$ cat src/rtl/mnist_frame_loader.sv
// mnist_frame_loader
// Takes a byte stream of four 28x28 images, writes each pixel into the MNIST
// runner's image memory, waits for the classifier to settle, then returns the
// four classified digits as ASCII result bytes.
// Optional build macro: MNIST_LOADER_THRESHOLD_EN binarizes each pixel against
// THRESHOLD before it is written (default build passes bytes through raw).
module mnist_frame_loader #(
    parameter int         PIXELS         = 784,
    parameter int         DIGITS         = 4,
    parameter int         RESULT_LATENCY = 8,
    parameter logic [7:0] THRESHOLD      = 8'd128
) (
    input  logic       clk,
    input  logic       rst,
    input  logic       in_valid,
    output logic       in_ready,
    input  logic [7:0] in_data,
    output logic       write_enable,
    output logic [1:0] write_digit,
    output logic [9:0] write_addr,
    output logic [7:0] write_data,
    input  logic [3:0] digit [0:3],
    output logic       out_valid,
    input  logic       out_ready,
    output logic [7:0] out_data,
    output logic       busy
);

    localparam int WAIT_W = (RESULT_LATENCY > 1) ? $clog2(RESULT_LATENCY) : 1;

    typedef enum logic [1:0] {
        LOAD = 2'd0,
        WAIT = 2'd1,
        SEND = 2'd2
    } state_t;

    state_t            state;
    state_t            state_next;
    logic [9:0]        pix_cnt;
    logic [1:0]        dig_cnt;
    logic [WAIT_W-1:0] wait_cnt;
    logic [1:0]        res_idx;
    logic [3:0]        snapshot [0:3];
    logic [3:0]        res_sel;
    logic [7:0]        pixel_val;
    logic              accept;
    logic              out_fire;
    logic              pix_last;
    logic              frame_last;

    assign accept     = in_valid && in_ready;
    assign out_fire   = out_valid && out_ready;
    assign pix_last   = (pix_cnt == 10'(PIXELS - 1));
    assign frame_last = pix_last && (dig_cnt == 2'(DIGITS - 1));
    assign res_sel    = snapshot[res_idx];

`ifdef MNIST_LOADER_THRESHOLD_EN
    assign pixel_val = (in_data >= THRESHOLD) ? 8'h01 : 8'h00;
`else
    assign pixel_val = in_data;
`endif

    // State register; reset always lands in LOAD.
    always_ff @(posedge clk) begin
        if (rst) begin
            state <= LOAD;
        end else begin
            state <= state_next;
        end
    end

    // Next-state decode: full frame -> WAIT, settle count done -> SEND, last result -> LOAD.
    always_comb begin
        state_next = state;
        case (state)
            LOAD: begin
                if (accept && frame_last) begin
                    state_next = WAIT;
                end
            end
            WAIT: begin
                if (wait_cnt == '0) begin
                    state_next = SEND;
                end
            end
            SEND: begin
                if (out_fire && (res_idx == 2'd3)) begin
                    state_next = LOAD;
                end
            end
            default: state_next = LOAD;
        endcase
    end

    // Handshake outputs come straight from the state register (and rst for in_ready).
    always_comb begin
        in_ready  = (state == LOAD) && !rst;
        out_valid = (state == SEND);
        out_data  = 8'h00;
        if (state == SEND) begin
            out_data = (res_sel <= 4'd9) ? (8'h30 + {4'h0, res_sel}) : 8'h3F;
        end
    end

    // Pixel/digit counters, runner write port, settle counter, snapshot and result index.
    always_ff @(posedge clk) begin
        if (rst) begin
            pix_cnt      <= '0;
            dig_cnt      <= '0;
            wait_cnt     <= '0;
            res_idx      <= '0;
            write_enable <= 1'b0;
            write_digit  <= '0;
            write_addr   <= '0;
            write_data   <= '0;
            busy         <= 1'b0;
            for (int i = 0; i < 4; i++) begin
                snapshot[i] <= '0;
            end
        end else begin
            write_enable <= accept;
            if (accept) begin
                write_digit <= dig_cnt;
                write_addr  <= pix_cnt;
                write_data  <= pixel_val;
                if (pix_last) begin
                    pix_cnt <= '0;
                    dig_cnt <= dig_cnt + 2'd1;
                end else begin
                    pix_cnt <= pix_cnt + 10'd1;
                end
            end

            if ((state == LOAD) && (state_next == WAIT)) begin
                wait_cnt <= WAIT_W'(RESULT_LATENCY - 1);
            end else if ((state == WAIT) && (wait_cnt != '0)) begin
                wait_cnt <= wait_cnt - 1'b1;
            end

            if ((state == WAIT) && (wait_cnt == '0)) begin
                for (int i = 0; i < 4; i++) begin
                    snapshot[i] <= digit[i];
                end
            end

            if (out_fire) begin
                res_idx <= res_idx + 2'd1;
            end

            busy <= (state_next != LOAD);
        end
    end

endmodule

$ cat config.mk
export PLATFORM = asap7
export DESIGN_NAME = mnist_frame_loader
export DESIGN_NICKNAME = d
export VERILOG_FILES = /design/src/rtl/mnist_frame_loader.sv
export SDC_FILE = /design/constraint.sdc
export NUM_CORES = 1
export LEC_CHECK = 0
export ABC_CLOCK_PERIOD_IN_PS = 380
export BUFFER_PORTS_ARGS = -buffer_cell BUFx2_ASAP7_75t_R
export CORE_UTILIZATION = 30
export CORNER = BC
export CTS_BUF_LIST = BUFx4_ASAP7_75t_R
export DETAILED_ROUTE_END_ITERATION = 8
export SLEW_MARGIN = 20
export SYNTH_ARGS = -nofsm -noshare
export SYNTH_HDL_FRONTEND = slang
export SYNTH_SLANG_ARGS = --single-unit
$ cat constraint.sdc
# times in ps, capacitances in fF
create_clock -name clk -period 380 [get_ports clk]
set_input_delay 76 -clock clk [delete_from_list [all_inputs] [get_ports clk]]
set_output_delay 76 -clock clk [all_outputs]
set_load 2 [all_outputs]
==> out/metrics.yaml, run 1 <==
run_status: "finished clean"
path_depth: 5
hold_path_depth: 2
netSwitchingPower_uw: 110
period_share: 0.776
io_buffers: 57
irDropWorstVdd_mv: 1.95
multi_input_area_um2: 17.2
tns_ps: 0
vias: 2627
comb_power_share: 0.086
syn_inst: 299
cts_tree: "built"
final_nets: 374
final_common_cell: "DFFHQNx1"
routed-wl-m4_um: 53
p_seq_frac: 0.555
wl_per_cell_um: 1.63
min_from: "digit[15]"
reg2reg_from: "state[0]$_SDFF_PP0_"
internal-power_uw: 329
synth_compound_area_frac: 0.214
start_kind: "flop"
ant_nets: 0
drtIter0Drc: 45
critical_path_class: "flop to output pin"
drv_cap: 0
p_per_area_nw_per_um2: 9760
slowest_stage: "DFFHQNx1"
crit_arrival_ps: 219
ys_seq_area_frac: 0.444
worstMarginPinSlew_ps: 85.4
rsz0062_at_grt: "false"
worstRegToRegCells: 6
num_io_pins: 60
remaining_drc_errors: 0
dpl.cell_count: 417
finalSetupViolCount: 0
cts-hold-fix-buffers: 0
final.min_clock_period_ps: 295
first_pass_iters: 3
rr_endpoint: "write_addr[4]$_SDFFE_PP0P_"
clock-sinks: 59
slowest_delay_ps: 64
critPathRequiredTime_ps: 304
register_area_um2: 17.2
die_w_um: 13.4
grt_pass1_vias: 2450
cts-htree-levels: 3
die_h_um: 13.4
synthSimpleGateAreaFrac: 0.205
p_leak_nw: 27.7
synth.cell_area_um2: 38.8
synth_comb_area_leader: "compound AO/OA/AOI/OAI gates"
design.core.area_um2: 126
grt_pass1_wl_um: 1120
die_area_um2: 179
drt-total-wl_um: 704
crit_buf_inv: 2
ctsResizeCount: 0
slew-limit-headroom: 0.733
clk_latency_ps: 46
grt_overflow: 0
post-cts-setup-buffers: 0
yosys.area_share.xor_xnor: 0.0248
slew_violations: 0
ys_seq_elements: 59
skew_ps: 2.78
crit_chain: "INVx1 > OA211x2 > OR4x1 > AO32x1 > BUFx2"
path_max_fanout: 11
rrSetupSlack_ps: 95
gp_congestion: 0.560
synth_adder_area_share: 0
final_cell_mix: "DFFHQNx1 (59), BUFx2 (57), INVx1 (53)"
n_fill_cell: 621
dpl.hpwl_um: 515
cts_made_buffers: 9
clkTransAtPathRegs_ps: 15
start_util: 0.309
drive_gt1_frac: 0.402
grt_max_degree: 23
cts_root_buf: "BUFx4"
max_freq_ghz: 3.39
swShare: 0.251
yosys_warnings: 1
final_cells: 433
hold_class: "primary input to flop"
m2_length_um: 301
finalHoldViolCount: 0
endpoint_kind: "output pin"
row_count: 41
hold_end: "snapshot[0][3]$_SDFFCE_PN0P_"
grt_use_total: 0.0492
clk_path_buf_depth: 2
wl_m3_um: 296
antennaDiodeCount: 0
crit_family: "flip-flops"
viasPerCell: 6.07
clkPwrFrac: 0.359
syn_avg_cell_area_um2: 0.130
area_growth_syn_to_layout_pct: 16.0
synth_cell_types: 29
==> state kept, by name, indices dropped and copies added (netlist names), named ones only <==
name / flops
write_data: 8
snapshot: 16
dig_cnt: 2
wait_cnt: 3
write_addr: 10
write_enable: 1
state: 2
busy: 1
write_digit: 2
res_idx: 2
pix_cnt: 10
==> synthesized netlist by cell type <==
| cell type | instances | area share |
|---|---|---|
| DFFHQNx1 | 59 | 0.44 |
| AND2x2 | 13 | 0.029 |
| XNOR2x2 | 5 | 0.021 |
| BUFx6f | 3 | 0.011 |
| NOR2x1 | 5 | 0.011 |
| OR4x1 | 6 | 0.016 |
| OA211x2 | 28 | 0.084 |
| OR3x4 | 1 | 0.0034 |
| OR2x4 | 1 | 0.0030 |
| NAND2x1 | 21 | 0.047 |
| TIELOx1 | 1 | 0.0011 |
| AOI21x1 | 6 | 0.018 |
| AO22x1 | 16 | 0.054 |
| NOR3x1 | 2 | 0.0083 |
| OAI21x1 | 5 | 0.015 |
| OR5x1 | 4 | 0.012 |
| AO21x1 | 6 | 0.014 |
| OR2x2 | 11 | 0.025 |
| AND5x1 | 2 | 0.0060 |
| AND4x1 | 2 | 0.0053 |
| AO32x1 | 3 | 0.0090 |
| OA21x2 | 6 | 0.016 |
| OR3x1 | 8 | 0.018 |
| AOI211x1 | 1 | 0.0045 |
| BUFx3 | 1 | 0.0023 |
| AND3x1 | 9 | 0.020 |
| BUFx2 | 20 | 0.038 |
| XOR2x2 | 1 | 0.0041 |
| INVx1 | 53 | 0.060 |
==> layer usage <==
metal,GRT usage,share of wire,up-vias
M1,-,-,1090
M2,0.111,0.43,1345
M3,0.0835,0.42,140
M4,0.0204,0.075,52
M5,0.0302,0.075,0
M6,0,0,0
M7,0,0,-
==> kinds of logic after synthesis <==
group | Yosys count
compound gates | 71
xor+xnor | 6
buf+inv | 77
flops | 59
other cells | 1
simple gates | 85
==> worst max path at each step <==
stage	startpoint	endpoint	slack [ps]
after floorplan	flop	out_data[0]	155
after global placement	rst	write_addr[5]$_SDFFE_PP0P_	76
after detailed placement	rst	write_addr[6]$_SDFFE_PP0P_	73
after CTS	flop	out_data[0]	84
after global routing	flop	out_data[0]	75
final	flop	out_data[0]	85
==> layout make-up <==
class,count,area share
multi-input cells,162,0.383
repair buffers,59,0.0963
inverters,53,0.0516
tie cells,2,0.00195
clock buffers,10,0.0227
clock inverters,6,0.00875
flip-flops and latches,59,0.383
well taps,82,0.0532
==> power groups by stage <==
stage | Clock [mW] | Combinational, mW | Sequential (mW)
after floorplan | 0 | 0.0268 | 0.251
after global placement | 0 | 0.0380 | 0.251
after detailed placement | 0 | 0.0382 | 0.251
after CTS | 0.161 | 0.0383 | 0.243
after global routing | 0.168 | 0.0399 | 0.243
final | 0.158 | 0.0379 | 0.243
==> worst register-to-register path, delay by kind of cell, from the launching register on <==
| family | cells | stage delay, ps |
|---|---|---|
| buffers and inverters | 2 | 97 |
| AOI/OAI and AO/OA | 1 | 21 |
| and+or+nand+nor | 3 | 94 |
| DFF | 1 | 67 |
==> per-stage QoR <==
stage | hold WS [ps] | utilization | worst slack [ps] | power [mW] | cell area (µm²)
after detailed placement | 44.8 | 0.347 | 73.0 | 0.290 | 43.6
after global placement | 45.3 | 0.347 | 76.1 | 0.289 | 43.6
after CTS | 40.0 | 0.358 | 84.1 | 0.442 | 45.0
after global routing | 38.5 | 0.358 | 74.9 | 0.451 | 45.0
final | 41.2 | 0.358 | 85.0 | 0.439 | 45.0
after floorplan | 44.0 | - | 155 | 0.277 | 38.8
Power figures use the tool's default switching activity.
==> run 2: changes to the inputs <==
--- a/config.mk
+++ b/config.mk
@@ -5,7 +5,8 @@
 export SDC_FILE = /design/constraint.sdc
 export NUM_CORES = 1
 export LEC_CHECK = 0
-export ABC_CLOCK_PERIOD_IN_PS = 380
+export ABC_AREA = 1
+export ABC_CLOCK_PERIOD_IN_PS = 294
 export BUFFER_PORTS_ARGS = -buffer_cell BUFx2_ASAP7_75t_R
 export CORE_UTILIZATION = 30
 export CORNER = BC
==> constraint.sdc (replaced) <==
# times in ps, capacitances in fF
create_clock -name clk -period 294 [get_ports clk]
set_input_delay 58.8 -clock clk [delete_from_list [all_inputs] [get_ports clk]]
set_output_delay 58.8 -clock clk [all_outputs]
set_load 2 [all_outputs]
==> run 2 against run 1 <==
- first-iteration DRC count is 38% lower
- setup slack worse by 68 ps
- utilization is 0.086 points higher
- power is 29% higher
- combinational power is 54% higher
- die area is 2.2% higher
- sequential share of layout area is 1.4 points lower
- synthesized cell count is 2.0% higher
- worst hold slack worse by 19 ps
- routed wire length is 0.28% higher
- sequential cell count stayed put
==> out/metrics.yaml, run 2 <==
die_area_um2: 183  # +2.2%
cts_root_buf: "BUFx4"
synth.cell_area_um2: 39.8  # +2.6%
ys_top_cells_by_area: "DFFHQNx1 (43%), OA21x2 (9.5%), OAI22x1 (7.7%)"
path_max_fanout: 9  # -2
final_cells: 449  # +3.7%
synth_most_common_cell: "INVx1"
endpoint_kind: "output pin"
worstMarginPinSlew_ps: 131  # +45.5 ps
row_count: 42  # +2.4%
synth_common_cells: "INVx1 (61), DFFHQNx1 (59), OA21x2 (37)"
final_nets: 389  # +4.0%
cts_made_buffers: 9  # unchanged
fin_area_um2: 46.6  # +3.7%
skew_ps: 3.01  # +0.235 ps
m2_length_um: 297  # -1.3%
yosysTopAreaCellShare: 0.433  # -0.0112
rsz0062_at_grt: "false"
grt_pass1_vias: 2485  # +1.4%
run_status: "finished clean"
tns_ps: 0  # unchanged
ys.flop_type: "DFFHQNx1"
syn_avg_cell_area_um2: 0.130  # +0.58%
placedInstanceArea_um2: 45.3  # +4.0%
wl_per_cell_um: 1.57  # -3.3%
viasPerCell: 5.71  # -5.8%
synth_cell_types: 29  # unchanged
grt_use_total: 0.0500  # +0.000727
num_io_pins: 60  # unchanged
synthArstFlopShare: 0  # unchanged
design.core.area_um2: 130  # +3.4%
n_fill_cell: 625  # +0.64%
largest_reg_flops: 16  # unchanged
syn_inst: 305  # +2.0%
grt_max_degree: 25  # +8.7%
dp_slack_ps: 58.6  # -14.4 ps
gp_congestion: 0.516  # -7.7%
finalHoldViolCount: 0  # unchanged
antennaDiodeCount: 0  # unchanged
critical_path_class: "flop to output pin"
ys_seq_area_frac: 0.433  # -0.0112
clock-sinks: 59  # unchanged
final_cell_mix: "INVx1 (61), DFFHQNx1 (59), BUFx2 (57)"
clk_latency_ps: 45  # about the same
max_freq_ghz: 3.61
setup_ws_ps: 17.0  # -67.9 ps
cts_tree: "built"
power_uw: 566  # +29%
grt_pass1_wl_um: 1140  # +1.4%
regMostFlops: "snapshot"
cts-hold-fix-buffers: 0  # unchanged
slew-limit-headroom: 0.591  # -0.142
post-cts-setup-buffers: 0  # unchanged
ys_seq_elements: 59  # unchanged
drive_gt1_frac: 0.364  # -0.0373
slew_violations: 0  # unchanged
largestRegisters: "snapshot (16), pix_cnt (10), write_addr (10)"
routed-wl-m4_um: 54  # +1.9%
p_per_area_nw_per_um2: 12100  # +24%
die_w_um: 13.5  # +1.1%
clk_path_buf_depth: 2  # unchanged
first_pass_iters: 4  # +1
cts-htree-levels: 3  # unchanged
ctsResizeCount: 0  # unchanged
drt-total-wl_um: 706  # +0.28%
area_growth_syn_to_layout_pct: 17.2
period_share: 0.942
dpl.cell_count: 434  # +4.1%
vias: 2566  # -2.3%
p_leak_nw: 27.0  # -2.5%
drtIter0Drc: 28  # -38%
remaining_drc_errors: 0  # unchanged
finalSetupViolCount: 0  # unchanged
critPathRequiredTime_ps: 235  # -69 ps
crit_arrival_ps: 218  # about the same
final_common_cell: "INVx1"
drv_cap: 0  # unchanged
yosys_warnings: 1  # unchanged
start_kind: "flop"
die_h_um: 13.5  # +1.1%
hold_class: "primary input to flop"
dpl.hpwl_um: 543  # +5.3%
ant_nets: 0  # unchanged
io_buffers: 57  # unchanged
irDropWorstVdd_mv: 2.88  # +47%
final.min_clock_period_ps: 277
grt_overflow: 0  # unchanged
clkTransAtPathRegs_ps: 15  # about the same
wl_m3_um: 321  # +8.4%
start_util: 0.306  # -0.00245
yosysTopAreaCell: "DFFHQNx1"
## run 2: layer usage
metal / vias to the layer above / global-route usage / share of wire
M6: 0 / 0 / 0
M5: 0 / 0.0242 / 0.044
M2: 1338 / 0.113 / 0.42
M7: - / 0 / 0
M1: 1084 / - / -
M4: 42 / 0.0221 / 0.076
M3: 102 / 0.0877 / 0.45
## run 2: worst paths after layout
check | start | to | slack, ps | depth (start not counted)
worst max register to register | state[0]$_SDFF_PP0_ | pix_cnt[4]$_SDFFE_PP0P_ | 81 | 6
worst max-delay path | flop | out_data[0] | 17 | 7
worst min register to register | snapshot[2][3]$_SDFFCE_PN0P_ | snapshot[2][3]$_SDFFCE_PN0P_ | 35 | 1
worst min-delay path | digit[2] | snapshot[3][2]$_SDFFCE_PN0P_ | 23 | 3
## run 2: kinds of logic (layout without fill, tap and decap cells)
logic type / Yosys count / count (layout) / share of synthesized area
XOR/XNOR: 1 / 1 / 0.00403
AND/OR/NAND/NOR: 71 / 71 / 0.186
buffers and inverters: 79 / 138 / 0.105
flip-flops: 59 / 59 / 0.433
AO/OA/AOI/OAI: 94 / 94 / 0.272
other: 1 / 2 / 0.00110
## run 2: worst max-delay path, stage by stage, from the launching register on
cell and delay (ps):
DFFHQNx1 61, INVx2 27, NOR2x1 14, OAI22x1 20, NAND2x1 10, NAND2x1 11
AOI21x1 9, BUFx2 18
## run 2: where the power goes
group	switching, mW	internal [mW]	leakage, nW	total (mW)
sequential	0.00294	0.311	9.68	0.314
clock	0.108	0.0861	0.924	0.194
combinational	0.0308	0.0275	16.4	0.0584
## run 2: area by class of cell
type / count / area, µm² / share of cell area
multi-input cells: 166 / 18.4 / 0.394
flip-flops and latches: 59 / 17.2 / 0.369
repair buffers: 60 / 4.42 / 0.0948
inverters: 63 / 2.78 / 0.0597
well taps: 84 / 2.45 / 0.0525
clock buffers: 10 / 1.02 / 0.0219
clock inverters: 5 / 0.292 / 0.00626
tie cells: 2 / 0.0875 / 0.00188
## run 2: metrics by stage
stage / util / hold WS [ps]
6_report: 0.359 / 22.7
2_1_floorplan: - / 33.4
4_1_cts: 0.359 / 21.6
3_5_place_dp: 0.349 / 35.2
3_3_place_gp: 0.349 / 35.4
5_1_grt: 0.359 / 20.3
==> run 3: changes to the inputs <==
--- a/config.mk
+++ b/config.mk
@@ -6,9 +6,9 @@
 export NUM_CORES = 1
 export LEC_CHECK = 0
 export ABC_AREA = 1
-export ABC_CLOCK_PERIOD_IN_PS = 294
+export ABC_CLOCK_PERIOD_IN_PS = 310
 export BUFFER_PORTS_ARGS = -buffer_cell BUFx2_ASAP7_75t_R
-export CORE_UTILIZATION = 30
+export CORE_UTILIZATION = 35
 export CORNER = BC
 export CTS_BUF_LIST = BUFx4_ASAP7_75t_R
 export DETAILED_ROUTE_END_ITERATION = 8
==> constraint.sdc (replaced) <==
# times in ps, capacitances in fF
create_clock -name clk -period 310 [get_ports clk]
set_input_delay 62 -clock clk [delete_from_list [all_inputs] [get_ports clk]]
set_output_delay 62 -clock clk [all_outputs]
set_load 2 [all_outputs]
==> run 3 against run 2 <==
- sequential share of layout area decreased by 0.058 points
- global-route usage increased by 0.61 points
- cell count decreased by 0.89%
- setup slack improved by 17 ps
- largest power group unchanged
- critical endpoint unchanged
- design area increased by 0.16%
==> out/metrics.yaml, run 3 (synthesis results as in run 2) <==
crit_chain: "INVx2 > NOR2x1 > OAI22x1 > NAND2x1 > NAND2x1 > AOI21x1 > BUFx2"
die_w_um: 12.7  # -6.3%
die_h_um: 12.7  # -6.3%
largest_reg_flops: 16  # unchanged
final.min_clock_period_ps: 276
grt_pass1_vias: 2572  # +3.5%
crit_arrival_ps: 214  # -4 ps
m2_length_um: 308  # +3.7%
routed-wl-m4_um: 45  # -17%
clk_path_buf_depth: 2  # unchanged
cts_root_buf: "BUFx4"
dpl.hpwl_um: 510  # -6.0%
gp_congestion: 0.503  # -2.5%
finalHoldViolCount: 0  # unchanged
drv_cap: 0  # unchanged
clkTransAtPathRegs_ps: 14  # about the same
ctsResizeCount: 0  # unchanged
final_cells: 445  # -0.89%
fin_area_um2: 46.7  # +0.16%
wl_per_cell_um: 1.56  # -0.53%
grt_max_degree: 24  # -4.0%
slew_violations: 0  # unchanged
dpl.cell_count: 429  # -1.2%
design.core.area_um2: 111  # -14%
setup_ws_ps: 34.1  # +17.0 ps
final_nets: 390  # +0.26%
first_pass_iters: 3  # -1
cpMostUsedCell: "NAND2x1"
worstMarginPinSlew_ps: 130  # -1.17 ps
critical_path_class: "flop to output pin"
run_status: "finished clean"
worstRegToRegCells: 6  # unchanged
cts-htree-levels: 3  # unchanged
die_area_um2: 160  # -12%
grt_overflow: 0  # unchanged
critPathRequiredTime_ps: 248  # +13 ps
antennaDiodeCount: 0  # unchanged
regMostFlops: "snapshot"
clock-sinks: 59  # unchanged
slew-limit-headroom: 0.595  # +0.00365
cts_tree: "built"
start_util: 0.357  # +0.0505
area_growth_syn_to_layout_pct: 17.4
path_max_fanout: 9  # unchanged
p_per_area_nw_per_um2: 11900  # -2.3%
post-cts-setup-buffers: 0  # unchanged
skew_ps: 2.27  # -0.744 ps
io_buffers: 57  # unchanged
cts-hold-fix-buffers: 0  # unchanged
period_share: 0.890
grt_use_total: 0.0561  # +0.00612
slowest_delay_ps: 61  # about the same
dp_slack_ps: 82.1  # +23.6 ps
finalSetupViolCount: 0  # unchanged
endpoint_kind: "output pin"
placedInstanceArea_um2: 45.2  # -0.19%
drive_gt1_frac: 0.368  # +0.00346
tns_ps: 0  # unchanged
clk_latency_ps: 45  # about the same
viasPerCell: 5.66  # -0.95%
slowest_stage: "DFFHQNx1"
rsz0062_at_grt: "false"
wl_m3_um: 306  # -4.7%
irDropWorstVdd_mv: 3.33  # +16%
max_freq_ghz: 3.62
drtIter0Drc: 29  # +3.6%
hold_path_depth: 3  # unchanged
hold_class: "primary input to flop"
num_io_pins: 60  # unchanged
final_cell_mix: "INVx1 (61), DFFHQNx1 (59), BUFx2 (57)"
cts_made_buffers: 9  # unchanged
row_count: 39  # -7.1%
p_leak_nw: 27.2  # +0.76%
grt_pass1_wl_um: 1160  # +2.2%
final_common_cell: "INVx1"
largestRegisters: "snapshot (16), pix_cnt (10), write_addr (10)"
ant_nets: 0  # unchanged
drt-total-wl_um: 696  # -1.4%
remaining_drc_errors: 0  # unchanged
start_kind: "flop"
vias: 2519  # -1.8%
[run 3: final timing paths]
kind / slack (ps) / startpoint / end
worst max-delay path: 34 / flop / out_data[0]
worst min-delay path: 27 / digit[4] / snapshot[2][0]$_SDFFCE_PN0P_
worst max register to register: 106 / state[0]$_SDFF_PP0_ / pix_cnt[5]$_SDFFE_PP0P_
worst min register to register: 36 / snapshot[1][3]$_SDFFCE_PN0P_ / snapshot[1][3]$_SDFFCE_PN0P_
[run 3: power breakdown]
group | switching (mW) | total, mW | internal [mW] | leakage, nW
Combinational | 0.0292 | 0.0556 | 0.0264 | 16.4
Sequential | 0.00278 | 0.298 | 0.295 | 9.68
Clock | 0.104 | 0.201 | 0.0963 | 1.06
[run 3: metal layers]
layer	up-vias	track usage	part of all wire
M2	1279	0.127	0.44
M7	-	0	0
M3	104	0.0992	0.44
M4	49	0.0223	0.065
M5	0	0.0294	0.052
M1	1087	-	-
M6	0	0	0
[run 3: layout make-up]
| type | count | area, µm² |
|---|---|---|
| repair buffers | 61 | 4.51 |
| inverters | 63 | 2.78 |
| well taps | 78 | 2.27 |
| multi-input cells | 166 | 18.4 |
| clock inverters | 4 | 0.248 |
| clock buffers | 12 | 1.22 |
| fillers | 583 | 64.8 |
| flip-flops and latches | 59 | 17.2 |
| tie cells | 2 | 0.0875 |
[run 3: worst max-delay path, delay by kind of cell (launching register included)]
family,cells,cell delay (ps)
DFF,1,61
buffers and inverters,2,44
and+or+nand+nor,3,35
AOI/OAI and AO/OA,2,28
[run 3: per-stage QoR]
step           hold slack, ps  utilization  power (mW)
2_1_floorplan            33.4            -       0.347
3_5_place_dp             35.1        0.406       0.364
3_3_place_gp             35.3        0.406       0.363
6_report                 26.9        0.419       0.554
5_1_grt                  23.5        0.419       0.570
4_1_cts                  24.9        0.419       0.559
